This run uses the IHP SG13G2 PDK with a modified .lib file. The gates' delay, capacitance and power values were changed, so the results differ from those of the original IHP SG13G2. The other PDK files (.lef, .gds, wire RC) are unchanged.

<file path="config.mk">
export PLATFORM = ihp-sg13g2
export DESIGN_NAME = mips_multicycle_control
export DESIGN_NICKNAME = d
export VERILOG_FILES = /design/src/rtl/mips_pkg.sv /design/src/rtl/mips_md_counter.sv /design/src/rtl/mips_multicycle_control.sv
export SDC_FILE = /design/constraint.sdc
export NUM_CORES = 1
export LEC_CHECK = 0
export BUFFER_PORTS_ARGS = -buffer_cell sg13g2_buf_2
export CORE_MARGIN = 20
export CORE_UTILIZATION = 50
export DETAILED_ROUTE_END_ITERATION = 16
export LIB_FILES = /design/modified/sg13g2_stdcell_typ_1p20V_25C.lib
export PLACE_DENSITY_LB_ADDON = 0.1
export SYNTH_ARGS = -nofsm -noshare
export SYNTH_HDL_FRONTEND = slang
export SYNTH_SLANG_ARGS = --single-unit
export TNS_END_PERCENT = 30
</file>
<file path="constraint.sdc">
create_clock -name clk -period 0.8 [get_ports clk]
set_input_delay 0.16 -clock clk [delete_from_list [all_inputs] [get_ports clk]]
set_output_delay 0.16 -clock clk [all_outputs]
set_load 0.03 [all_outputs]
</file>
<file path="src/rtl/mips_pkg.sv">
// Shared encodings for the multicycle MIPS controller: opcode/funct codes, FSM states
// and datapath mux selects, plus the DECODE dispatch function.
package mips_pkg;

    localparam logic [5:0] OP_RTYPE = 6'b000000;
    localparam logic [5:0] OP_J     = 6'b000010;
    localparam logic [5:0] OP_BEQ   = 6'b000100;
    localparam logic [5:0] OP_ADDI  = 6'b001000;
    localparam logic [5:0] OP_LW    = 6'b100011;
    localparam logic [5:0] OP_SW    = 6'b101011;

    localparam logic [5:0] F_ADD  = 6'b100000;
    localparam logic [5:0] F_SUB  = 6'b100010;
    localparam logic [5:0] F_AND  = 6'b100100;
    localparam logic [5:0] F_OR   = 6'b100101;
    localparam logic [5:0] F_NOR  = 6'b100111;
    localparam logic [5:0] F_SLT  = 6'b101010;
    localparam logic [5:0] F_MULT = 6'b011000;
    localparam logic [5:0] F_DIV  = 6'b011010;
    localparam logic [5:0] F_MFHI = 6'b010000;
    localparam logic [5:0] F_MFLO = 6'b010010;

    typedef enum logic [3:0] {
        FETCH    = 4'd0,
        DECODE   = 4'd1,
        EXEC_R   = 4'd2,
        R_WB     = 4'd3,
        EXEC_I   = 4'd4,
        I_WB     = 4'd5,
        MEM_ADR  = 4'd6,
        MEM_RD   = 4'd7,
        MEM_WB   = 4'd8,
        MEM_WR   = 4'd9,
        BRANCH   = 4'd10,
        JUMP     = 4'd11,
        MD_START = 4'd12,
        MD_BUSY  = 4'd13,
        HILO_WB  = 4'd14
    } state_t;

    localparam logic [1:0] ALUOP_ADD   = 2'b00;
    localparam logic [1:0] ALUOP_SUB   = 2'b01;
    localparam logic [1:0] ALUOP_FUNCT = 2'b10;

    localparam logic [1:0] SRCB_B     = 2'b00;
    localparam logic [1:0] SRCB_FOUR  = 2'b01;
    localparam logic [1:0] SRCB_IMM   = 2'b10;
    localparam logic [1:0] SRCB_IMMSH = 2'b11;

    localparam logic [1:0] PCSRC_ALU    = 2'b00;
    localparam logic [1:0] PCSRC_ALUOUT = 2'b01;
    localparam logic [1:0] PCSRC_JUMP   = 2'b10;

    localparam logic [1:0] M2R_ALUOUT = 2'b00;
    localparam logic [1:0] M2R_MDR    = 2'b01;
    localparam logic [1:0] M2R_HI     = 2'b10;
    localparam logic [1:0] M2R_LO     = 2'b11;

    // FETCH as the result means the instruction is not decodable.
    function automatic state_t decodeNext(input logic [5:0] op, input logic [5:0] fn);
        state_t nxt;
        nxt = FETCH;
        case (op)
            OP_RTYPE: begin
                case (fn)
                    F_AND, F_OR, F_NOR, F_ADD, F_SUB, F_SLT: nxt = EXEC_R;
                    F_MULT, F_DIV:                           nxt = MD_START;
                    F_MFHI, F_MFLO:                          nxt = HILO_WB;
                    default:                                 nxt = FETCH;
                endcase
            end
            OP_LW, OP_SW: nxt = MEM_ADR;
            OP_ADDI:      nxt = EXEC_I;
            OP_BEQ:       nxt = BRANCH;
            OP_J:         nxt = JUMP;
            default:      nxt = FETCH;
        endcase
        return nxt;
    endfunction

endpackage

</file>
<file path="src/rtl/mips_md_counter.sv">
// Mult/div busy down-counter: load N-1, decrement to zero, done while at zero.
// Latency: done is valid the cycle after load when loadVal is 0.
// Backpressure: none; decrements whenever dec is high and count is nonzero.
module mips_md_counter #(
    parameter int WIDTH = 6
) (
    input  logic             clk,
    input  logic             rst,
    input  logic             load,
    input  logic [WIDTH-1:0] loadVal,
    input  logic             dec,
    output logic             done
);

    logic [WIDTH-1:0] count;

    always_ff @(posedge clk or posedge rst) begin
        if (rst) begin
            count <= '0;
        end else if (load) begin
            count <= loadVal;
        end else if (dec && (count != '0)) begin
            count <= count - 1'b1;
        end
    end

    assign done = (count == '0);

endmodule

</file>
<file path="src/rtl/mips_multicycle_control.sv">
// Multicycle MIPS control FSM driving the shared-memory datapath, incl. mult/div and HI/LO.
// Latency: 3-5 cycles per instruction (mult/div 3+N), plus one per memory wait cycle.
// Backpressure: FETCH, MEM_RD and MEM_WR hold while mem_ready is low (when enabled).
module mips_multicycle_control
    import mips_pkg::*;
#(
    parameter int MULT_CYCLES   = 4,
    parameter int DIV_CYCLES    = 32,
    parameter int USE_MEM_READY = 1
) (
    input  logic       clk,
    input  logic       rst,
    input  logic [5:0] opcode,
    input  logic [5:0] funct,
    input  logic       mem_ready,
    output logic       PCWrite,
    output logic       PCWriteCond,
    output logic       IorD,
    output logic       MemRead,
    output logic       MemWrite,
    output logic       IRWrite,
    output logic [1:0] MemtoReg,
    output logic       RegDst,
    output logic       RegWrite,
    output logic       ALUSrcA,
    output logic [1:0] ALUSrcB,
    output logic [1:0] ALUOp,
    output logic [1:0] PCSource,
    output logic       md_start,
    output logic       md_op,
    output logic       HiLoWrite,
    output logic       illegal,
    output logic [3:0] state_o
);

    localparam int MAX_CYCLES = (MULT_CYCLES > DIV_CYCLES) ? MULT_CYCLES : DIV_CYCLES;
    localparam int CNT_W      = $clog2(MAX_CYCLES + 1);
    localparam logic [CNT_W-1:0] MULT_LOAD = CNT_W'(MULT_CYCLES - 1);
    localparam logic [CNT_W-1:0] DIV_LOAD  = CNT_W'(DIV_CYCLES - 1);

    state_t     state;
    state_t     decNext;
    logic [5:0] opLat;
    logic [5:0] fnLat;
    logic       rdy;
    logic       isDiv;
    logic       mdDone;

    logic pcWr, pcWrCond, irWr, memWr, regWr, hiLoWr, mdStart, illegalInt;

    assign rdy     = (USE_MEM_READY != 0) ? mem_ready : 1'b1;
    assign decNext = decodeNext(opcode, funct);
    assign isDiv   = (fnLat == F_DIV);

    mips_md_counter #(.WIDTH(CNT_W)) u_mdCounter (
        .clk     (clk),
        .rst     (rst),
        .load    (state == MD_START),
        .loadVal (isDiv ? DIV_LOAD : MULT_LOAD),
        .dec     (state == MD_BUSY),
        .done    (mdDone)
    );

    // opcode/funct are captured in DECODE so later states ignore IR changes.
    always_ff @(posedge clk or posedge rst) begin
        if (rst) begin
            state <= FETCH;
            opLat <= '0;
            fnLat <= '0;
        end else begin
            case (state)
                FETCH:    if (rdy) state <= DECODE;
                DECODE: begin
                    opLat <= opcode;
                    fnLat <= funct;
                    state <= decNext;
                end
                EXEC_R:   state <= R_WB;
                EXEC_I:   state <= I_WB;
                MEM_ADR:  state <= (opLat == OP_SW) ? MEM_WR : MEM_RD;
                MEM_RD:   if (rdy) state <= MEM_WB;
                MEM_WR:   if (rdy) state <= FETCH;
                MD_START: state <= MD_BUSY;
                MD_BUSY:  if (mdDone) state <= FETCH;
                default:  state <= FETCH;
            endcase
        end
    end

    always_comb begin
        pcWr       = 1'b0;
        pcWrCond   = 1'b0;
        irWr       = 1'b0;
        memWr      = 1'b0;
        regWr      = 1'b0;
        hiLoWr     = 1'b0;
        mdStart    = 1'b0;
        illegalInt = 1'b0;
        IorD       = 1'b0;
        MemRead    = 1'b0;
        MemtoReg   = M2R_ALUOUT;
        RegDst     = 1'b0;
        ALUSrcA    = 1'b0;
        ALUSrcB    = SRCB_B;
        ALUOp      = ALUOP_ADD;
        PCSource   = PCSRC_ALU;
        md_op      = 1'b0;
        case (state)
            FETCH: begin
                MemRead = 1'b1;
                ALUSrcB = SRCB_FOUR;
                irWr    = rdy;
                pcWr    = rdy;
            end
            DECODE: begin
                ALUSrcB    = SRCB_IMMSH;
                illegalInt = (decNext == FETCH);
            end
            EXEC_R: begin
                ALUSrcA = 1'b1;
                ALUOp   = ALUOP_FUNCT;
            end
            R_WB: begin
                regWr  = 1'b1;
                RegDst = 1'b1;
            end
            EXEC_I, MEM_ADR: begin
                ALUSrcA = 1'b1;
                ALUSrcB = SRCB_IMM;
            end
            I_WB:   regWr = 1'b1;
            MEM_RD: begin
                MemRead = 1'b1;
                IorD    = 1'b1;
            end
            MEM_WB: begin
                regWr    = 1'b1;
                MemtoReg = M2R_MDR;
            end
            MEM_WR: begin
                IorD  = 1'b1;
                memWr = rdy;
            end
            BRANCH: begin
                ALUSrcA  = 1'b1;
                ALUOp    = ALUOP_SUB;
                pcWrCond = 1'b1;
                PCSource = PCSRC_ALUOUT;
            end
            JUMP: begin
                pcWr     = 1'b1;
                PCSource = PCSRC_JUMP;
            end
            MD_START: begin
                mdStart = 1'b1;
                md_op   = isDiv;
            end
            MD_BUSY: hiLoWr = mdDone;
            HILO_WB: begin
                regWr    = 1'b1;
                RegDst   = 1'b1;
                MemtoReg = (fnLat == F_MFHI) ? M2R_HI : M2R_LO;
            end
            default: ;
        endcase
    end

    // Reset aborts immediately: no strobe may leak out while rst is high.
    assign PCWrite     = pcWr       & ~rst;
    assign PCWriteCond = pcWrCond   & ~rst;
    assign IRWrite     = irWr       & ~rst;
    assign MemWrite    = memWr      & ~rst;
    assign RegWrite    = regWr      & ~rst;
    assign HiLoWrite   = hiLoWr     & ~rst;
    assign md_start    = mdStart    & ~rst;
    assign illegal     = illegalInt & ~rst;
    assign state_o     = state;

endmodule

</file>
<file path="ihp-sg13g2_excerpts/config.mk">
# Some lines of ihp-sg13g2/config.mk
# The design's config.mk overrides what is set with ?=.
export DONT_USE_CELLS += \
sg13g2_lgcp_1 \
sg13g2_sighold \
sg13g2_slgcp_1 \
sg13g2_dfrbp_2
export CORE_MARGIN ?= 17.5
export PLACE_DENSITY ?= 0.65
export MIN_ROUTING_LAYER    ?= Metal2
export MAX_ROUTING_LAYER    ?= Metal5
</file>
<file path="ihp-sg13g2_excerpts/tech.lef">
# Some lines of ihp-sg13g2/lef/sg13g2_tech.lef
LAYER Metal1
  TYPE ROUTING ;
  DIRECTION HORIZONTAL ;
  PITCH 0.42 ;
  WIDTH 0.16 ;
END Metal1
LAYER Metal2
  TYPE ROUTING ;
  DIRECTION VERTICAL ;
  PITCH 0.48 ;
  WIDTH 0.20 ;
END Metal2
LAYER Metal3
  TYPE ROUTING ;
  DIRECTION HORIZONTAL ;
  PITCH 0.42 ;
  WIDTH 0.20 ;
END Metal3
LAYER Metal4
  TYPE ROUTING ;
  DIRECTION VERTICAL ;
  PITCH 0.48 ;
  WIDTH 0.20 ;
END Metal4
LAYER Metal5
  TYPE ROUTING ;
  DIRECTION HORIZONTAL ;
  PITCH 0.42 ;
  WIDTH 0.20 ;
END Metal5
# Some lines of ihp-sg13g2/lef/sg13g2_stdcell.lef
SITE CoreSite
  CLASS CORE ;
  SIZE 0.48 BY 3.78 ;
END CoreSite
</file>
<file path="ihp-sg13g2_excerpts/setRC.tcl">
# Some lines of ihp-sg13g2/setRC.tcl
# Resistance in kohm and capacitance in pF, per um of wire. Final timing uses extracted values instead.
set_layer_rc -layer Metal2 -resistance 2.53519E-03 -capacitance 1.69121E-04
set_layer_rc -layer Metal3 -resistance 1.54329E-03 -capacitance 1.82832E-04
set_layer_rc -layer Metal4 -resistance 6.31424E-04 -capacitance 1.66454E-04
set_layer_rc -layer Metal5 -resistance 6.84051E-04 -capacitance 8.57431E-05
set_wire_rc -signal -resistance 2.07259E-03 -capacitance 1.73072E-04
set_wire_rc -clock -resistance 2.48603E-03 -capacitance 1.44812E-04
</file>
<file path="ihp-sg13g2_excerpts/modified/cells.lib">
/* modified .lib (not the original values) */
/* An excerpt, not the whole library; the values are the modified ones that the flow read. It holds,
   for a selection of cell families, the type with the most total area after synthesis of run 1. It
   also covers part of the worst setup path after layout of run 1. Delay tables are given for some
   arcs of that path, cut to the rows and columns near its slews and loads. The other tables are
   samples, cut to their first index points. Everything else is left out. */
/* /design/modified/sg13g2_stdcell_typ_1p20V_25C.lib (modified) */
library (sg13g2_stdcell_typ_1p20V_25C) {
  delay_model : table_lookup;
  capacitive_load_unit (1,pf);
  leakage_power_unit : "1pW";
  time_unit : "1ns";
  voltage_unit : "1V";
  input_threshold_pct_fall : 50;
  input_threshold_pct_rise : 50;
  nom_voltage : 1.2;
  output_threshold_pct_fall : 50;
  output_threshold_pct_rise : 50;
  slew_lower_threshold_pct_fall : 20;
  slew_lower_threshold_pct_rise : 20;
  slew_upper_threshold_pct_fall : 80;
  slew_upper_threshold_pct_rise : 80;
  power_lut_template (POWER_7x7ds1) {
    variable_1 : input_transition_time;
    variable_2 : total_output_net_capacitance;
  }
  lu_table_template (TIMING_DELAY_7x7ds1) {
    variable_1 : input_net_transition;
    variable_2 : total_output_net_capacitance;
  }
  power_lut_template (passive_POWER_7x1ds1) {
    variable_1 : input_transition_time;
  }
  cell (sg13g2_a21oi_1) {
    area : 9.072;
    cell_leakage_power : 73.2653;
    pin (Y) {
      direction : "output";
      function : "!((A1*A2)+B1)";
      max_capacitance : 0.3;
      timing () {
        related_pin : "A1";
        timing_sense : negative_unate;
        timing_type : combinational;
        cell_rise (TIMING_DELAY_7x7ds1) {
          index_1 ("0.0186, 0.0966, 0.174");
          index_2 ("0.001, 0.0234, 0.039");
          values ( \
            "0.0403428, 0.153685, 0.231113", \
            "0.0624771, 0.181599, 0.259392", \
            "0.0745935, 0.205069, 0.283852" \
          );
        }
      }
    }
    pin (A1) {
      direction : "input";
      capacitance : 0.00204947;
      rise_capacitance : 0.00203043;
      fall_capacitance : 0.00206851;
    }
    pin (A2) {
      direction : "input";
      capacitance : 0.00207365;
      rise_capacitance : 0.00210516;
      fall_capacitance : 0.00204215;
    }
    pin (B1) {
      direction : "input";
      capacitance : 0.00195724;
      rise_capacitance : 0.00200518;
      fall_capacitance : 0.0019093;
    }
  }
  cell (sg13g2_and3_1) {
    area : 12.7008;
    cell_leakage_power : 82.1307;
    pin (X) {
      direction : "output";
      function : "(A*B*C)";
      max_capacitance : 0.3;
      timing () {
        related_pin : "A";
        timing_sense : positive_unate;
        timing_type : combinational;
        cell_rise (TIMING_DELAY_7x7ds1) {
          index_1 ("0.0186, 0.0966");
          index_2 ("0.001, 0.0234, 0.039");
          values ( \
            "0.0746173, 0.137372, 0.173861", \
            "0.101011, 0.164189, 0.200917" \
          );
        }
      }
    }
    pin (A) {
      direction : "input";
      capacitance : 0.00200322;
      rise_capacitance : 0.00199759;
      fall_capacitance : 0.00200884;
    }
    pin (B) {
      direction : "input";
      capacitance : 0.00198638;
      rise_capacitance : 0.00201966;
      fall_capacitance : 0.00195311;
    }
    pin (C) {
      direction : "input";
      capacitance : 0.00199276;
      rise_capacitance : 0.00203552;
      fall_capacitance : 0.00195;
    }
  }
  cell (sg13g2_buf_2) {
    area : 9.072;
    pin (X) {
      direction : "output";
      function : "A";
      max_capacitance : 0.6;
      timing () {
        related_pin : "A";
        timing_sense : positive_unate;
        timing_type : combinational;
        cell_fall (TIMING_DELAY_7x7ds1) {
          index_1 ("0.0186, 0.0966");
          index_2 ("0.001, 0.0468");
          values ( \
            "0.0689839, 0.138502", \
            "0.109981, 0.180968" \
          );
        }
      }
    }
    pin (A) {
      direction : "input";
      capacitance : 0.0017549;
      rise_capacitance : 0.00178421;
      fall_capacitance : 0.0017256;
    }
  }
  cell (sg13g2_buf_8) {
    area : 23.5872;
    cell_leakage_power : 339.418;
    pin (X) {
      direction : "output";
      function : "A";
      max_capacitance : 2.4;
    }
    pin (A) {
      direction : "input";
      capacitance : 0.00573907;
      rise_capacitance : 0.00583493;
      fall_capacitance : 0.00564322;
    }
  }
  cell (sg13g2_dfrbpq_1) {
    area : 48.9888;
    cell_leakage_power : 367.572;
    pin (Q) {
      direction : "output";
      function : "IQ";
      max_capacitance : 0.3;
    }
    pin (CLK) {
      direction : "input";
      capacitance : 0.00182799;
      rise_capacitance : 0.00195977;
      fall_capacitance : 0.00167424;
      internal_power () {
        rise_power (passive_POWER_7x1ds1) {
          index_1 ("0.0186, 0.0966");
          values ( \
            "0.013919, 0.0134322" \
          );
        }
      }
    }
    pin (D) {
      direction : "input";
      capacitance : 0.000936949;
      rise_capacitance : 0.00093029;
      fall_capacitance : 0.000943615;
    }
    pin (RESET_B) {
      direction : "input";
      capacitance : 0.0033572;
      rise_capacitance : 0.00336375;
      fall_capacitance : 0.00335173;
    }
    ff (IQ,IQN) {
      clear : "RESET_B'";
      clocked_on : "CLK";
      next_state : "D";
    }
  }
  cell (sg13g2_dfrbpq_2) {
    area : 50.8032;
    pin (Q) {
      direction : "output";
      function : "IQ";
      max_capacitance : 0.6;
      timing () {
        related_pin : "CLK";
        timing_sense : non_unate;
        timing_type : rising_edge;
        cell_fall (TIMING_DELAY_7x7ds1) {
          index_1 ("0.0186, 0.0966");
          index_2 ("0.001, 0.0468");
          values ( \
            "0.151784, 0.208544", \
            "0.185979, 0.242673" \
          );
        }
      }
    }
    pin (CLK) {
      direction : "input";
      capacitance : 0.00183418;
      rise_capacitance : 0.00196619;
      fall_capacitance : 0.00168017;
    }
    pin (D) {
      direction : "input";
      capacitance : 0.000939365;
      rise_capacitance : 0.000932798;
      fall_capacitance : 0.000945938;
    }
    pin (RESET_B) {
      direction : "input";
      capacitance : 0.00338628;
      rise_capacitance : 0.00339311;
      fall_capacitance : 0.00338058;
    }
    ff (IQ,IQN) {
      clear : "RESET_B'";
      clocked_on : "CLK";
      next_state : "D";
    }
  }
  cell (sg13g2_inv_1) {
    area : 5.4432;
    cell_leakage_power : 50.4026;
    pin (Y) {
      direction : "output";
      function : "!(A)";
      max_capacitance : 0.3;
      timing () {
        related_pin : "A";
        timing_sense : negative_unate;
        timing_type : combinational;
        cell_rise (TIMING_DELAY_7x7ds1) {
          index_1 ("0.0186, 0.0966, 0.174");
          index_2 ("0.001, 0.0234");
          values ( \
            "0.0131614, 0.054334", \
            "0.0254934, 0.0815226", \
            "0.031654, 0.103059" \
          );
        }
      }
    }
    pin (A) {
      direction : "input";
      capacitance : 0.00220794;
      rise_capacitance : 0.00224778;
      fall_capacitance : 0.0021681;
    }
  }
  cell (sg13g2_mux2_1) {
    area : 18.144;
    cell_leakage_power : 133.023;
    pin (X) {
      direction : "output";
      function : "(!S*A0)+(S*A1)";
      max_capacitance : 0.3;
      timing () {
        related_pin : "A0";
        timing_sense : positive_unate;
        timing_type : combinational;
        cell_rise (TIMING_DELAY_7x7ds1) {
          index_1 ("0.0186, 0.0966");
          index_2 ("0.001, 0.0234");
          values ( \
            "0.0489904, 0.092782", \
            "0.0710123, 0.11501" \
          );
        }
      }
      internal_power () {
        related_pin : "S";
        rise_power (POWER_7x7ds1) {
          index_1 ("0.0186, 0.0966, 0.174");
          index_2 ("0.001, 0.0234");
          values ( \
            "0.014069, 0.0146589", \
            "0.0139274, 0.0144874", \
            "0.0138791, 0.0143293" \
          );
        }
      }
    }
    pin (A0) {
      direction : "input";
      capacitance : 0.00180736;
      rise_capacitance : 0.00183496;
      fall_capacitance : 0.00177975;
    }
    pin (A1) {
      direction : "input";
      capacitance : 0.001875;
      rise_capacitance : 0.00190249;
      fall_capacitance : 0.00184751;
    }
    pin (S) {
      direction : "input";
      capacitance : 0.0032827;
      rise_capacitance : 0.00331278;
      fall_capacitance : 0.00325262;
    }
  }
  cell (sg13g2_nand2_1) {
    area : 7.2576;
    cell_leakage_power : 55.247;
    pin (Y) {
      direction : "output";
      function : "!(A*B)";
      max_capacitance : 0.3;
    }
    pin (A) {
      direction : "input";
      capacitance : 0.00199129;
      rise_capacitance : 0.00202007;
      fall_capacitance : 0.00196251;
    }
    pin (B) {
      direction : "input";
      capacitance : 0.0020549;
      rise_capacitance : 0.00213626;
      fall_capacitance : 0.00197354;
    }
  }
  cell (sg13g2_nand3_1) {
    area : 9.072;
    pin (Y) {
      direction : "output";
      function : "!(A*B*C)";
      max_capacitance : 0.3;
      timing () {
        related_pin : "B";
        timing_sense : negative_unate;
        timing_type : combinational;
        cell_fall (TIMING_DELAY_7x7ds1) {
          index_1 ("0.0186, 0.0966");
          index_2 ("0.001, 0.0234");
          values ( \
            "0.0399861, 0.141482", \
            "0.0594757, 0.167299" \
          );
        }
      }
    }
    pin (A) {
      direction : "input";
      capacitance : 0.00198704;
      rise_capacitance : 0.00201186;
      fall_capacitance : 0.00196222;
    }
    pin (B) {
      direction : "input";
      capacitance : 0.00207655;
      rise_capacitance : 0.00214929;
      fall_capacitance : 0.00200381;
    }
    pin (C) {
      direction : "input";
      capacitance : 0.00205563;
      rise_capacitance : 0.00213917;
      fall_capacitance : 0.00197208;
    }
  }
  cell (sg13g2_nor2_1) {
    area : 7.2576;
    cell_leakage_power : 53.071;
    pin (Y) {
      direction : "output";
      function : "!(A+B)";
      max_capacitance : 0.3;
      timing () {
        related_pin : "A";
        timing_sense : negative_unate;
        timing_type : combinational;
        cell_rise (TIMING_DELAY_7x7ds1) {
          index_1 ("0.0966, 0.174");
          index_2 ("0.001, 0.0234");
          values ( \
            "0.0656106, 0.20404", \
            "0.078468, 0.231196" \
          );
        }
      }
      internal_power () {
        related_pin : "B";
        rise_power (POWER_7x7ds1) {
          index_1 ("0.0186, 0.0966, 0.174");
          index_2 ("0.001, 0.0234");
          values ( \
            "0.00287702, 0.00341514", \
            "0.00276958, 0.0030889", \
            "0.00296805, 0.00306041" \
          );
        }
      }
    }
    pin (A) {
      direction : "input";
      capacitance : 0.00282783;
      rise_capacitance : 0.00280133;
      fall_capacitance : 0.00285434;
    }
    pin (B) {
      direction : "input";
      capacitance : 0.00271473;
      rise_capacitance : 0.00278328;
      fall_capacitance : 0.00264617;
    }
  }
  cell (sg13g2_o21ai_1) {
    area : 9.072;
    cell_leakage_power : 102.578;
    pin (Y) {
      direction : "output";
      function : "!((A1+A2)*B1)";
      max_capacitance : 0.3;
      timing () {
        related_pin : "A1";
        timing_sense : negative_unate;
        timing_type : combinational;
        cell_rise (TIMING_DELAY_7x7ds1) {
          index_1 ("0.0186, 0.0966, 0.174");
          index_2 ("0.001, 0.0234, 0.039");
          values ( \
            "0.0574837, 0.192319, 0.284646", \
            "0.0819995, 0.220188, 0.312758", \
            "0.0979402, 0.244038, 0.336947" \
          );
        }
      }
    }
    pin (A1) {
      direction : "input";
      capacitance : 0.00337155;
      rise_capacitance : 0.00346418;
      fall_capacitance : 0.00327892;
    }
    pin (A2) {
      direction : "input";
      capacitance : 0.0033406;
      rise_capacitance : 0.00352754;
      fall_capacitance : 0.00315366;
    }
    pin (B1) {
      direction : "input";
      capacitance : 0.00320963;
      rise_capacitance : 0.00329962;
      fall_capacitance : 0.00311964;
    }
  }
  cell (sg13g2_or2_1) {
    area : 9.072;
    cell_leakage_power : 88.4691;
    pin (X) {
      direction : "output";
      function : "(A+B)";
      max_capacitance : 0.3;
      timing () {
        related_pin : "A";
        timing_sense : positive_unate;
        timing_type : combinational;
        cell_rise (TIMING_DELAY_7x7ds1) {
          index_1 ("0.0186, 0.0966");
          index_2 ("0.001, 0.0234");
          values ( \
            "0.0467844, 0.101543", \
            "0.0776302, 0.132823" \
          );
        }
      }
    }
    pin (A) {
      direction : "input";
      capacitance : 0.00165406;
      rise_capacitance : 0.00164773;
      fall_capacitance : 0.00166039;
    }
    pin (B) {
      direction : "input";
      capacitance : 0.00153907;
      rise_capacitance : 0.0015738;
      fall_capacitance : 0.00150433;
    }
  }
  cell (sg13g2_xnor2_1) {
    area : 14.5152;
    cell_leakage_power : 111.017;
    pin (Y) {
      direction : "output";
      function : "!(A^B)";
      max_capacitance : 0.3;
      timing () {
        related_pin : "A";
        timing_sense : non_unate;
        timing_type : combinational;
        cell_rise (TIMING_DELAY_7x7ds1) {
          index_1 ("0.0186, 0.0966, 0.174");
          index_2 ("0.001, 0.0234, 0.039");
          values ( \
            "0.0505884, 0.173366, 0.257003", \
            "0.0762022, 0.203282, 0.287257", \
            "0.0921139, 0.229121, 0.313822" \
          );
        }
      }
    }
    pin (A) {
      direction : "input";
      capacitance : 0.00399147;
      rise_capacitance : 0.00401504;
      fall_capacitance : 0.00396791;
    }
    pin (B) {
      direction : "input";
      capacitance : 0.0036127;
      rise_capacitance : 0.00362782;
      fall_capacitance : 0.00359758;
    }
  }
}
</file>
# results with the modified .lib
## After elaboration in Yosys (flattened, before gate mapping)

Cells that the tools add are included.

- Word-level logic and storage cells: 97
- Bits in latches: 0
- Flip-flop bits (word level): 22
- Output and inout port bits: 25
- Input bits: 15
- Memory bits (writable): 0
- Memories kept: 0
- ROM bits: 0

- Multipliers: 0
- Add/sub/neg operators: 1
- Bitwise logic cells: 9
- Div/mod/pow operators: 0
- Equality and inequality tests: 36
- Shift operators: 0
- Magnitude comparators: 0
- Mux-type cells: 29
- Reductions and logical operators: 18

Operators with widths:

| cell | number |
|---|---|
| $eq 6x6->1 const B | 9 |
| $eq 6x5->1 const B | 6 |
| $pmux 4 s9 | 1 |
| $eq 4x4->1 const B | 7 |
| $mux 4 | 5 |
| $pmux 4 s5 | 1 |
| $eq 4x3->1 const B | 4 |
| $reduce_or 2->1 | 7 |
| $mux 1 | 13 |
| $logic_not 6->1 | 2 |
| $mux 6 | 2 |
| $pmux 2 s2 | 3 |
| $pmux 4 s3 | 1 |
| $and 1x1->1 | 8 |
| $eq 4x2->1 const B | 2 |
| $logic_not 4->1 | 2 |
| $ne 2x2->1 const B | 4 |
| $reduce_or 4->1 | 2 |
| $eq 6x2->1 const B | 1 |
| $eq 6x3->1 const B | 1 |
| $eq 6x4->1 const B | 1 |
| $pmux 2 s3 | 1 |
| $reduce_bool 6->1 | 1 |
| $reduce_or 6->1 | 1 |
| other kinds (8) | 8 |

## Longest topological paths before layout

Gate-level depths: netlist of run 1.

- Word-level depth: 7
- Gate-level depth with buffers: 7
- Depth with buffers taken out: 5

## Cells and area by module

A second synthesis of run 1 with hierarchy kept.

- Cells, all modules: 204
- Area total of the unflattened synthesis: 3,040.8 µm²

Modules (own cells, without submodules):

| module | area an instance (µm²) | cells an instance | seq. area each (µm²) | times used |
|---|---|---|---|---|
| mips_multicycle_control | 2,414.9 | 163 | 783.8 | 1 |
| mips_md_counter | 625.9 | 41 | 293.9 | 1 |

## Worst setup path before layout of run 1

Ideal clock, no wire load.

- Kind: register -> output
- From: register state[1], in the netlist state_o[1]
- To: output port PCSource[0]
- Slack: -0.429 ns
- Path buffers: 3
- Stages on the path, launching flop included: 6
- Required time: 0.640 ns
- Arrival: 1.069 ns
- Path through: dfrbpq_1 buf_16 buf_1 nand2_1 nor2_1 buf_1

- Word-level cells in the longest chain between the ends: 2
- Elaborated cells between the ends (all ways): 3
- Classes of those cells: eq/ne: 2; mux: 1

Ends and longest elaborated chain:

| item | RTL line | text |
|---|---|---|
| start, declared | mips_multicycle_control.sv:41 | `state_t state;` |
| start signal, assigned | mips_multicycle_control.sv:76 | `state <= decNext;` |
| start signal, assigned | mips_multicycle_control.sv:80 | `MEM_ADR: state <= (opLat == OP_SW) ? MEM_WR : MEM_RD;` |
| $eq 4x4->1 | mips_multicycle_control.sv:108 | `case (state)` |
| $pmux 2 s2 (*) | mips_multicycle_control.sv:108 |  |
| end, declared | mips_multicycle_control.sv:28 | `output logic [1:0] PCSource,` |

Every way passes the cells marked *; elsewhere a longest branch is shown, timed or not.

## Worst setup path in the final report of run 1

- From: register state[1], in the netlist state_o[1]
- To: output port illegal

- Word-level cells in the longest chain between the ends: 3

Ends and longest elaborated chain:

| item | RTL line | text |
|---|---|---|
| $eq 4x1->1 | mips_multicycle_control.sv:108 |  |
| $mux 1 | mips_multicycle_control.sv:108 |  |
| $and 1x1->1 | mips_multicycle_control.sv:176 | `assign illegal = illegalInt & ~rst;` |
| end, declared | mips_multicycle_control.sv:32 | `output logic illegal,` |

No other way between the ends.

## The excerpt's cells in the synthesized netlist of run 1

Cells by type:

| cell | number | total area (µm²) |
|---|---|---|
| dfrbpq_1 | 22 | 1,077.8 |
| mux2_1 | 12 | 217.7 |
| nor2_1 | 28 | 203.2 |
| o21ai_1 | 17 | 154.2 |
| nand2_1 | 20 | 145.2 |
| a21oi_1 | 15 | 136.1 |
| buf_8 | 3 | 70.8 |
| inv_1 | 13 | 70.8 |
| nand3_1 | 5 | 45.4 |
| and3_1 | 3 | 38.1 |
| buf_2 | 4 | 36.3 |
| or2_1 | 4 | 36.3 |
| xnor2_1 | 1 | 14.5 |
| other types (21) | 52 | 604.2 |
| all cells | 199 | 2,850.4 |

## Worst setup path after layout of run 1, arc by arc

Loads are pin plus wire capacitance. Wire resistance can move a delay away from a plain table lookup.

- Kind: register -> output
- Launch clock arrival: 0.2088 ns

Arc by arc:

| cell | pins | edges | input wire delay (ns) | input transition (ns) | output load (pF) | cell delay (ns) | output arrival (ns) |
|---|---|---|---|---|---|---|---|
| dfrbpq_2 | CLK to Q | rise to fall | 0.0000 | 0.0478 | 0.0365 | 0.2077 | 0.4165 |
| buf_2 | A to X | fall to fall | 0.0011 | 0.0626 | 0.0100 | 0.1060 | 0.5236 |
| nor2b_2 | A to Y | fall to rise | 0.0001 | 0.0330 | 0.0102 | 0.0625 | 0.5862 |
| nand3_1 | B to Y | rise to fall | 0.0001 | 0.0599 | 0.0193 | 0.1357 | 0.7221 |
| nor2_1 | A to Y | fall to rise | 0.0004 | 0.1335 | 0.0062 | 0.1055 | 0.8280 |
| and3_1 | A to X | rise to rise | 0.0001 | 0.0780 | 0.0097 | 0.1192 | 0.9473 |
| buf_8 | A to X | rise to rise | 0.0002 | 0.0471 | 0.0365 | 0.0942 | 1.0417 |

- Arrival: 1.0424 ns
- Required time: 0.6400 ns
- Slack: -0.4024 ns

# results with the modified .lib
==> results of run 1 <==
-- final cells by class --
type                       instances  area, um2
fill                             155        601
clock buffer                       8       98.0
multi-input combinational        149       1680
inverter                          14       98.0
timing repair buffer             138       1810
sequential                        22       1090
-- power by group --
part	switching (uW)	internal (uW)
registers	175	2500
clock network	212	349
logic	797	1360
-- layer usage --
| layer | vias to the layer above | share of wire (%) | GRT usage [%] | routed length [um] |
|---|---|---|---|---|
| Metal2 | 1062 | 50 | 20.8 | 4810 |
| Metal1 | 964 | - | - | - |
| Metal3 | 155 | 39 | 9.90 | 3760 |
| Metal5 | - | 0.20 | 0 | 19 |
| Metal4 | 2 | 11 | 0.141 | 1060 |
-- what timing repair did --
item	4_1_cts	5_1_grt
pin swaps	12	22
gates resized for setup	77	61
setup buffers	7	15
setup endpoints to repair	43	46
-- cells in the final DEF, fill, tap and decap left out, drive strengths merged, types with 2 or more instances in the layout --
cell type  count
mux2          12
inv           14
nand2b         6
nor2b          5
o21ai         17
nand2         21
a221oi         3
buf          146
nor4           8
dfrbpq        22
nand3          5
nand4          3
and2           2
nor2          28
a21oi         16
or2            4
nor3          12
and3           3
-- Yosys cell counts (all sizes together) --
library cell,number,area (um2)
nand2,21,156
or3,1,12.7
mux2,12,218
nand2b,6,59.9
and2,2,20.0
a21oi,16,151
dfrbpq,22,1080
nor2b,5,49.0
o21ai,17,154
nor3,12,123
inv,14,78.0
a221oi,3,43.5
xnor2,1,14.5
nor2,28,203
a22oi,1,10.8
nor4,8,109
and3,3,38.1
xor2,1,14.5
nand3,5,45.4
nand4,3,32.7
buf,14,203
or2,4,36.3
-- metrics by stage --
step                      setup WS (ns)  power [uW]
after CTS                        -0.297        4800
after detailed placement         -0.187        3990
final                            -0.402        5390
after global routing             -0.428        5550
after floorplan                  -0.176        3610
after global placement           -0.149        3920
-- sequential cells by signal (all words and copies together) (netlist names) --
register and flops:
fnLat 6, opLat 6, u_mdCounter.count 6, state_o 4
-- kinds of logic (layout without fill, tap and decap cells) --
group,after synthesis,count (layout)
DFF,22,22
AOI/OAI and AO/OA,37,37
xor gates and xnor gates,2,2
muxes,12,12
and+or+nand+nor,98,98
buffers and inverters,28,160
-- worst paths after layout --
path,start,end,slack (ns)
hold / removal,funct[5],fnLat[5]$_DFFE_PP0P_,0.19
min in group asynchronous,rst,u_mdCounter.count[1]$_DFFE_PP0P_,0.35
hold reg to reg,opLat[5]$_DFFE_PP0P_,opLat[5]$_DFFE_PP0P_,0.26
setup reg to reg,state_o[1]$_DFFE_PP0P_,state_o[3]$_DFFE_PP0P_,-0.39
max in group asynchronous,rst,opLat[0]$_DFFE_PP0P_,0.18
setup / recovery,state_o[1]$_DFFE_PP0P_,illegal,-0.40
-- worst min-delay path: stages --
cell     delay (ns)
buf_2          0.07
inv_1          0.02
buf_1          0.07
o21ai_1        0.05
==> impl_metrics.toml, run 1 <==
[status]
status = "finished with violations"
violations = "setup timing"

[clock_tree]
cts.sinks = 22
clock_latency_ns = 0.21
clk_pin_slew_worst_paths_ns = 0.05
numCtsBuffers = 5
root_buffer = "buf_4"
cts_hold_buf = 0
htreeDepth = 2
clockBufferDepth = 2
cts_tree = "done"

[timing]
worst_slew_pin_slew_ns = 0.198
fmax_mhz = 832
setup_violations = 44
drv_fanout = 0
finalHoldViolations = 0
skew_ns = 0.00682
min_period_ns = 1.20
fin_hold_ws_ns = 0.188
worst_slack_ns = -0.402
fin_tns_setup_ns = -11.36
slew_headroom_pct = 92.1
rsz0062_at_grt = "yes"
finalCritPeriodShare_pct = 150
maxSlewViolCount = 0

[setup_path]
critPathLaunchType = "register"
cp.required_ns = 0.64
path_buf_inv = 2
cp_slowest_cell = "dfrbpq_2"
worstPathArrival_ns = 1.04
endpoint_kind = "output pin"
r2r_cells = 9
worstSetupPathType = "reg2out"
worst-path-max-fanout = 6
crit_family = "simple AND/OR/NAND/NOR gates"
slowest_delay_ns = 0.21
cp_cell_sequence = "buf_2 > nor2b_2 > nand3_1 > nor2_1 > and3_1 > buf_8"
path_depth = 6

[synth]
ys_ff_latch = 22
synth_mux_area_share_pct = 7.64
syn_area_per_cell_um2 = 14.3
ys_types = 34
synthCells = 199
synth_comb_area_leader = "simple AND/OR/NAND/NOR gates"
synth_compound_area_share_pct = 12.6
synth_xor_area_share_pct = 1.02
ys_warn_count = 1
synth_fp_nets = 214
yosys.area_share.simple_pct = 31.1
syn_area_um2 = 2850
yosysSeqAreaShare_pct = 37.8

[global_routing]
grt_pass1_wl_um = 11100
grt_pass1_vias = 1778
track_usage_pct = 7.35
antenna_found_initial = 0
gr-total-overflow = 0
grt_max_degree = 9

[floorplanning]
taps = 0
initial_utilization_pct = 53.0
fp.dieW_um = 116
num_io_pins = 40
coreArea_um2 = 5380
dieArea_um2 = 13300
die_height_um = 116
num_rows = 19

[power]
power_density_nw_per_um2 = 1130
p_leak_uw = 0.0588
vdd_ir_drop_max_uv = 15800

[routing]
vias = 2183
wire_per_inst_um = 29.2
via_per_inst = 6.60
drt-total-wl_um = 9650
final_antenna_net_count = 0
drtIter0Drc = 217
drc = 0
first_pass_iters = 4

[placed_design]
gp_congestion = 0.561
io_buffers = 39
place_area_um2 = 3670
dp_cells = 304
dpl.hpwl_um = 5450

[cells_and_area]
layout.nets = 345
final_cells = 331
drive_gt1_share_pct = 40.5
final_util_pct = 88.8
antenna_cells = 0
area_growth_pct = 67.6
stdcell_area_um2 = 4780

[hold_path]
min_path_type = "in2reg"
hold_path_depth = 4

[run]
maxCapViolations = 0
(Power assumes the default switching activity.)
==> run 2: changes to the inputs <==
--- a/config.mk
+++ b/config.mk
@@ -11,6 +11,7 @@
 export DETAILED_ROUTE_END_ITERATION = 16
 export LIB_FILES = /design/modified/sg13g2_stdcell_typ_1p20V_25C.lib
 export PLACE_DENSITY_LB_ADDON = 0.1
+export RECOVER_POWER = 50
 export SYNTH_ARGS = -nofsm -noshare
 export SYNTH_HDL_FRONTEND = slang
 export SYNTH_SLANG_ARGS = --single-unit
# results with the modified .lib
==> run 2 against run 1 <==
Against the previous run:
- the run still ends with setup timing unresolved
- die area did not move
- critical endpoint unchanged
- wire length rose by 0.16%
- clock skew rose by 0.00073 ns
- cell count did not move
- hold slack improved by 0.0044 ns
- core utilization fell by 0.067 points
- critical path depth did not move
- total power fell by 0.11%
==> impl_metrics.toml, run 2 (same netlist as run 1, synthesis figures left out) <==
[status]
status = "finished with violations"
violations = "setup timing"

[global_routing]
track_usage_pct = 7.35
antenna_found_initial = 0
gr-total-overflow = 0
gr-usage-metal3_pct = 9.90
gr-usage-metal2_pct = 20.8
grt_max_degree = 9
busiest_layer = "Metal2"
globalRoutemetal4Util_pct = 0.141
grt_pass1_vias = 1778
grt_pass1_wl_um = 11100

[routing]
vias = 2179
drc = 0
drtIter0Drc = 216
first_pass_iters = 4
wire_per_inst_um = 29.2
drt-total-wl_um = 9670
final_antenna_net_count = 0
via_per_inst = 6.58

[clock_tree]
clk_pin_slew_worst_paths_ns = 0.05
htreeDepth = 2
cts_tree = "done"
clockBufferDepth = 2
clock_latency_ns = 0.21
numCtsBuffers = 5
cts.sinks = 22
root_buffer = "buf_4"

[floorplanning]
initial_utilization_pct = 53.0
num_io_pins = 40
taps = 0
num_rows = 19
dieArea_um2 = 13300
fp.dieW_um = 116
die_height_um = 116
coreArea_um2 = 5380

[placed_design]
io_buffers = 39
gp_congestion = 0.561
dp_cells = 304
dpl.hpwl_um = 5450

[setup_path]
cp.required_ns = 0.64
cp-startpoint = "state_o[1]$_DFFE_PP0P_"
critPathLaunchType = "register"
cp_slowest_cell = "dfrbpq_2"
cp_cell_sequence = "buf_2 > nor2b_2 > nand3_1 > nor2_1 > and3_1 > buf_8"
slowest_delay_ns = 0.21
worstPathArrival_ns = 1.03
worstSetupPathType = "reg2out"
worstReg2RegStart = "state_o[1]$_DFFE_PP0P_"
worst-path-max-fanout = 6
endpoint_kind = "output pin"

[cells_and_area]
layout_commonest_cell = "buf_1"
final_cell_mix = "buf_1, buf_8, buf_2, o21ai_1, dfrbpq_1"
layout.nets = 345
final_cells = 331
drive_gt1_share_pct = 39.9
top_regs = "fnLat x6, opLat x6, u_mdCounter.count x6"
antenna_cells = 0
area_growth_pct = 67.5

[timing]
worst_slew_pin_slew_ns = 0.220
rsz0062_at_grt = "yes"
finalHoldViolations = 0
min_period_ns = 1.19
skew_ns = 0.00755
fin_hold_ws_ns = 0.193
worst_slack_ns = -0.394
setup_violations = 44
maxSlewViolCount = 0
drv_fanout = 0
finalCritPeriodShare_pct = 149
fmax_mhz = 837
slew_headroom_pct = 91.2

[power]
power.total_uw = 5390
p_leak_uw = 0.0588
power_density_nw_per_um2 = 1130
vdd_ir_drop_max_uv = 15800

[run]
maxCapViolations = 0

[hold_path]
hold_start = "funct[5]"
min_path_type = "in2reg"
==> run 2: repair_timing <==
item / CTS / global route
gates resized for setup: 77 / 61
endpoints found under the hold margin: 0 / 0
setup buffers: 7 / 15
pin swaps: 12 / 22
hold buffers: 0 / 0
setup endpoints to repair: 43 / 46
==> run 2: path summary, 6_finish.rpt <==
kind,depth (start not counted),to,slack (ns)
worst max-delay path,6,illegal,-0.39
worst min-delay path,4,fnLat[5]$_DFFE_PP0P_,0.19
worst max register to register,9,state_o[3]$_DFFE_PP0P_,-0.39
worst min register to register,2,opLat[4]$_DFFE_PP0P_,0.26
max in group asynchronous,4,opLat[0]$_DFFE_PP0P_,0.06
min in group asynchronous,3,u_mdCounter.count[1]$_DFFE_PP0P_,0.48
==> run 2: stage by stage <==
step / utilization (%) / area (um2) / TNS [ns] / setup slack (ns)
detailed placement: 68.2 / 3670 / -2.21 / -0.187
global route: 88.8 / 4770 / -12.85 / -0.431
finish: 88.8 / 4770 / -11.15 / -0.394
global placement: 68.2 / 3670 / -1.24 / -0.149
CTS: 79.4 / 4270 / -5.78 / -0.297
floorplan: - / 3000 / -1.81 / -0.176
==> run 2: power breakdown <==
group	internal [uW]	switching [uW]
clock network	349	208
registers	2500	175
logic	1350	797
==> run 2: final cells by class <==
class	count	area [um2]
clock buffers	8	98.0
inverters	14	98.0
flip-flops and latches	22	1090
repair buffers	138	1810
fillers	157	604
multi-input cells	149	1680
==> run 2: per-layer routing <==
metal,wire length [um],up-vias
Metal1,-,966
Metal2,4760,1044
Metal3,3750,167
Metal4,1140,2
Metal5,19,-
==> run 2: worst max-delay path: cells and delay by family, from the launching register on <==
| kind | cells | cell delay [ns] |
|---|---|---|
| buffers and inverters | 2 | 0.20 |
| AND/OR/NAND/NOR | 4 | 0.42 |
| flip-flops | 1 | 0.21 |
==> run 3: changes to the inputs <==
--- a/config.mk
+++ b/config.mk
@@ -14,5 +14,5 @@
 export RECOVER_POWER = 50
 export SYNTH_ARGS = -nofsm -noshare
 export SYNTH_HDL_FRONTEND = slang
+export SYNTH_HIERARCHICAL = 1
 export SYNTH_SLANG_ARGS = --single-unit
-export TNS_END_PERCENT = 30
# results with the modified .lib
==> run 3 against run 2 <==
Against the previous run:
- the flow still finishes with violations (setup timing)
- clock power barely moved
- count of clock-buffer cells in the layout fell by 1
- maximum frequency rose by 5.4%
- global-route usage rose by 0.86 points
- cell count rose by 3.6%
- via count rose by 2.4%
- final area rose by 5.7%
- sequential power fell by 1%
- sequential share of layout area fell by 1.3 points
- total power rose by 19%
- synthesized area rose by 6.7%
==> impl_metrics.toml, run 3 <==
[status]
status = "finished with violations"
violations = "setup timing"

[synth]
synth_xor_area_share_pct = 0.477
syn_area_per_cell_um2 = 14.9
yosys.area.top_type_share_pct = 35.4
yosys.area_share.simple_pct = 31.5
yosys.cell_count.top_type = "dfrbpq_1"
synthCells = 204
synth_comb_area_leader = "simple AND/OR/NAND/NOR gates"
syn_area_um2 = 3040
synthFlopType = "dfrbpq_1"
yosysSeqAreaShare_pct = 35.4
ys_warn_count = 4
synth_mux_area_share_pct = 9.01
yosys-top-cells-count = "dfrbpq_1, nand2_1, nor2_1"
ys_types = 39
ys_ff_latch = 22
synth_compound_area_share_pct = 12.6
synth_largest_area_cell = "dfrbpq_1"
ys_top_cells_by_area = "dfrbpq_1, mux2_1, buf_8"

[routing]
wl_metal3_um = 3880
wire_per_inst_um = 30.2
drtIter0Drc = 194
drc = 0
via_per_inst = 6.50
final_antenna_net_count = 0
first_pass_iters = 4
drt-total-wl_um = 10400
vias = 2231
dr_wl_metal4_um = 1070
drt-metal2-wl_um = 5410

[cells_and_area]
drive_gt1_share_pct = 39.7
final_util_pct = 90.4
layout.nets = 358
num-fill-cells = 135
final_cells = 343
antenna_cells = 0
top_regs = "fnLat x6, opLat x6, u_mdCounter/count x6"
layout_commonest_cell = "buf_1"
final_cell_mix = "buf_1, buf_8, buf_2, dfrbpq_1, o21ai_1"
area_growth_pct = 65.9

[placed_design]
gp_congestion = 0.508
dp_slack_ns = -0.158
dp_cells = 317
io_buffers = 39
dpl.hpwl_um = 5830

[floorplanning]
num_rows = 19
die_height_um = 118
coreArea_um2 = 5580
dieArea_um2 = 13900
num_io_pins = 40
fp.dieW_um = 118
taps = 0
initial_utilization_pct = 54.5

[clock_tree]
numCtsBuffers = 5
cts_hold_buf = 0
clk_pin_slew_worst_paths_ns = 0.05
htreeDepth = 2
clock_latency_ns = 0.22
clockBufferDepth = 2
cts.sinks = 22
cts_tree = "done"
root_buffer = "buf_4"

[timing]
skew_ns = 0.0142
finalCritPeriodShare_pct = 142
fin_hold_ws_ns = 0.190
drv_fanout = 0
worst_slew_pin_slew_ns = 0.201
worst_slack_ns = -0.334
setup_violations = 44
min_period_ns = 1.13
fmax_mhz = 882
slew_headroom_pct = 92.0
maxSlewViolCount = 0
finalHoldViolations = 0
rsz0062_at_grt = "yes"

[power]
clkPwrFrac_pct = 8.7
p_sw_share_pct = 23.4
p_switching_uw = 1490
p_comb_share_pct = 49.9
vdd_ir_drop_max_uv = 9180
power_density_nw_per_um2 = 1270
p_seq_share_pct = 41.4
p_leak_uw = 0.0614
intPower_uw = 4890
power.total_uw = 6390

[setup_path]
cp_slowest_cell = "dfrbpq_2"
rrSetupSlack_ns = -0.25
path_buf_inv = 2
cp_cell_sequence = "buf_1 > nor2_2 > nand2b_2 > nor4_2 > nor2b_2 > buf_8"
slowest_delay_ns = 0.20
crit_family = "simple AND/OR/NAND/NOR gates"
worstReg2RegStart = "state_o[1]$_DFFE_PP0P_"
cp.required_ns = 0.64
worst-path-max-fanout = 5
r2r-end = "state_o[3]$_DFFE_PP0P_"
critPathLaunchType = "register"
worstPathArrival_ns = 0.97
cp-startpoint = "state_o[1]$_DFFE_PP0P_"
endpoint_kind = "output pin"
r2r_cells = 7
worstSetupPathType = "reg2out"

[global_routing]
grt_pass1_vias = 1990
grt_pass1_wl_um = 12900
gr-total-overflow = 0
track_usage_pct = 8.21
antenna_found_initial = 0
grt_max_degree = 9

[hold_path]
min_path_type = "in2reg"
hold_path_depth = 3
hold_start = "funct[0]"
min_to = "fnLat[0]$_DFFE_PP0P_"

[run]
maxCapViolations = 0
## run 3: worst max-delay path by stage
stage,end,slack (ns),depth (start not counted)
final,illegal,-0.33,6
after global routing,illegal,-0.38,6
after CTS,MemWrite,-0.26,5
after detailed placement,illegal,-0.16,7
after global placement,illegal,-0.12,7
after floorplan,PCSource[0],-0.1,5
## run 3: cell families after synthesis
kind of cell           Yosys count
flip-flops                      22
buffers and inverters           24
XOR/XNOR                         1
AND/OR/NAND/NOR                101
multiplexers                    15
other                            2
AO/OA/AOI/OAI                   39
## run 3: layer usage
metal / vias to the layer above / track usage, % / part of all wire [%]
Metal3: 184 / 11.2 / 37
Metal5: - / 0 / 0
Metal4: 0 / 0.102 / 10
Metal1: 996 / - / -
Metal2: 1051 / 23.1 / 52
## run 3: stage by stage
stage	TNS [ns]	cell area, um2
after floorplan	-0.706	3230
after global placement	-0.764	3890
after detailed placement	-1.56	3890
after CTS	-5.91	4640
after global routing	-11.32	5050
final	-9.25	5050
## run 3: power by group through the flow
| stage | registers (uW) | logic, uW | clock network [uW] |
|---|---|---|---|
| 3_3_place_gp | 2620 | 1930 | 0 |
| 4_1_cts | 2630 | 2590 | 542 |
| 6_report | 2640 | 3180 | 559 |
| 3_5_place_dp | 2630 | 1980 | 0 |
| 5_1_grt | 2660 | 3330 | 609 |
| 2_1_floorplan | 2630 | 1470 | 0 |
## run 3: area by class of cell
cell class	instances	area, um2	area share [%]
timing repair buffer	142	1920	38.0
multi-input combinational	156	1840	36.5
sequential	22	1090	21.5
clock buffer	7	90.7	1.80
inverter	13	88.9	1.76
tie	3	21.8	0.431
## run 3: tightest hold or removal path, stage by stage
cell	delay, ns
buf_2	0.08
buf_1	0.07
mux2_1	0.07
## run 3: repair_timing
item,4_1_cts,5_1_grt
pin swaps,17,17
resized for setup,84,44
endpoints found under the setup margin,42,44
setup buffers,10,13
cloned,0,0
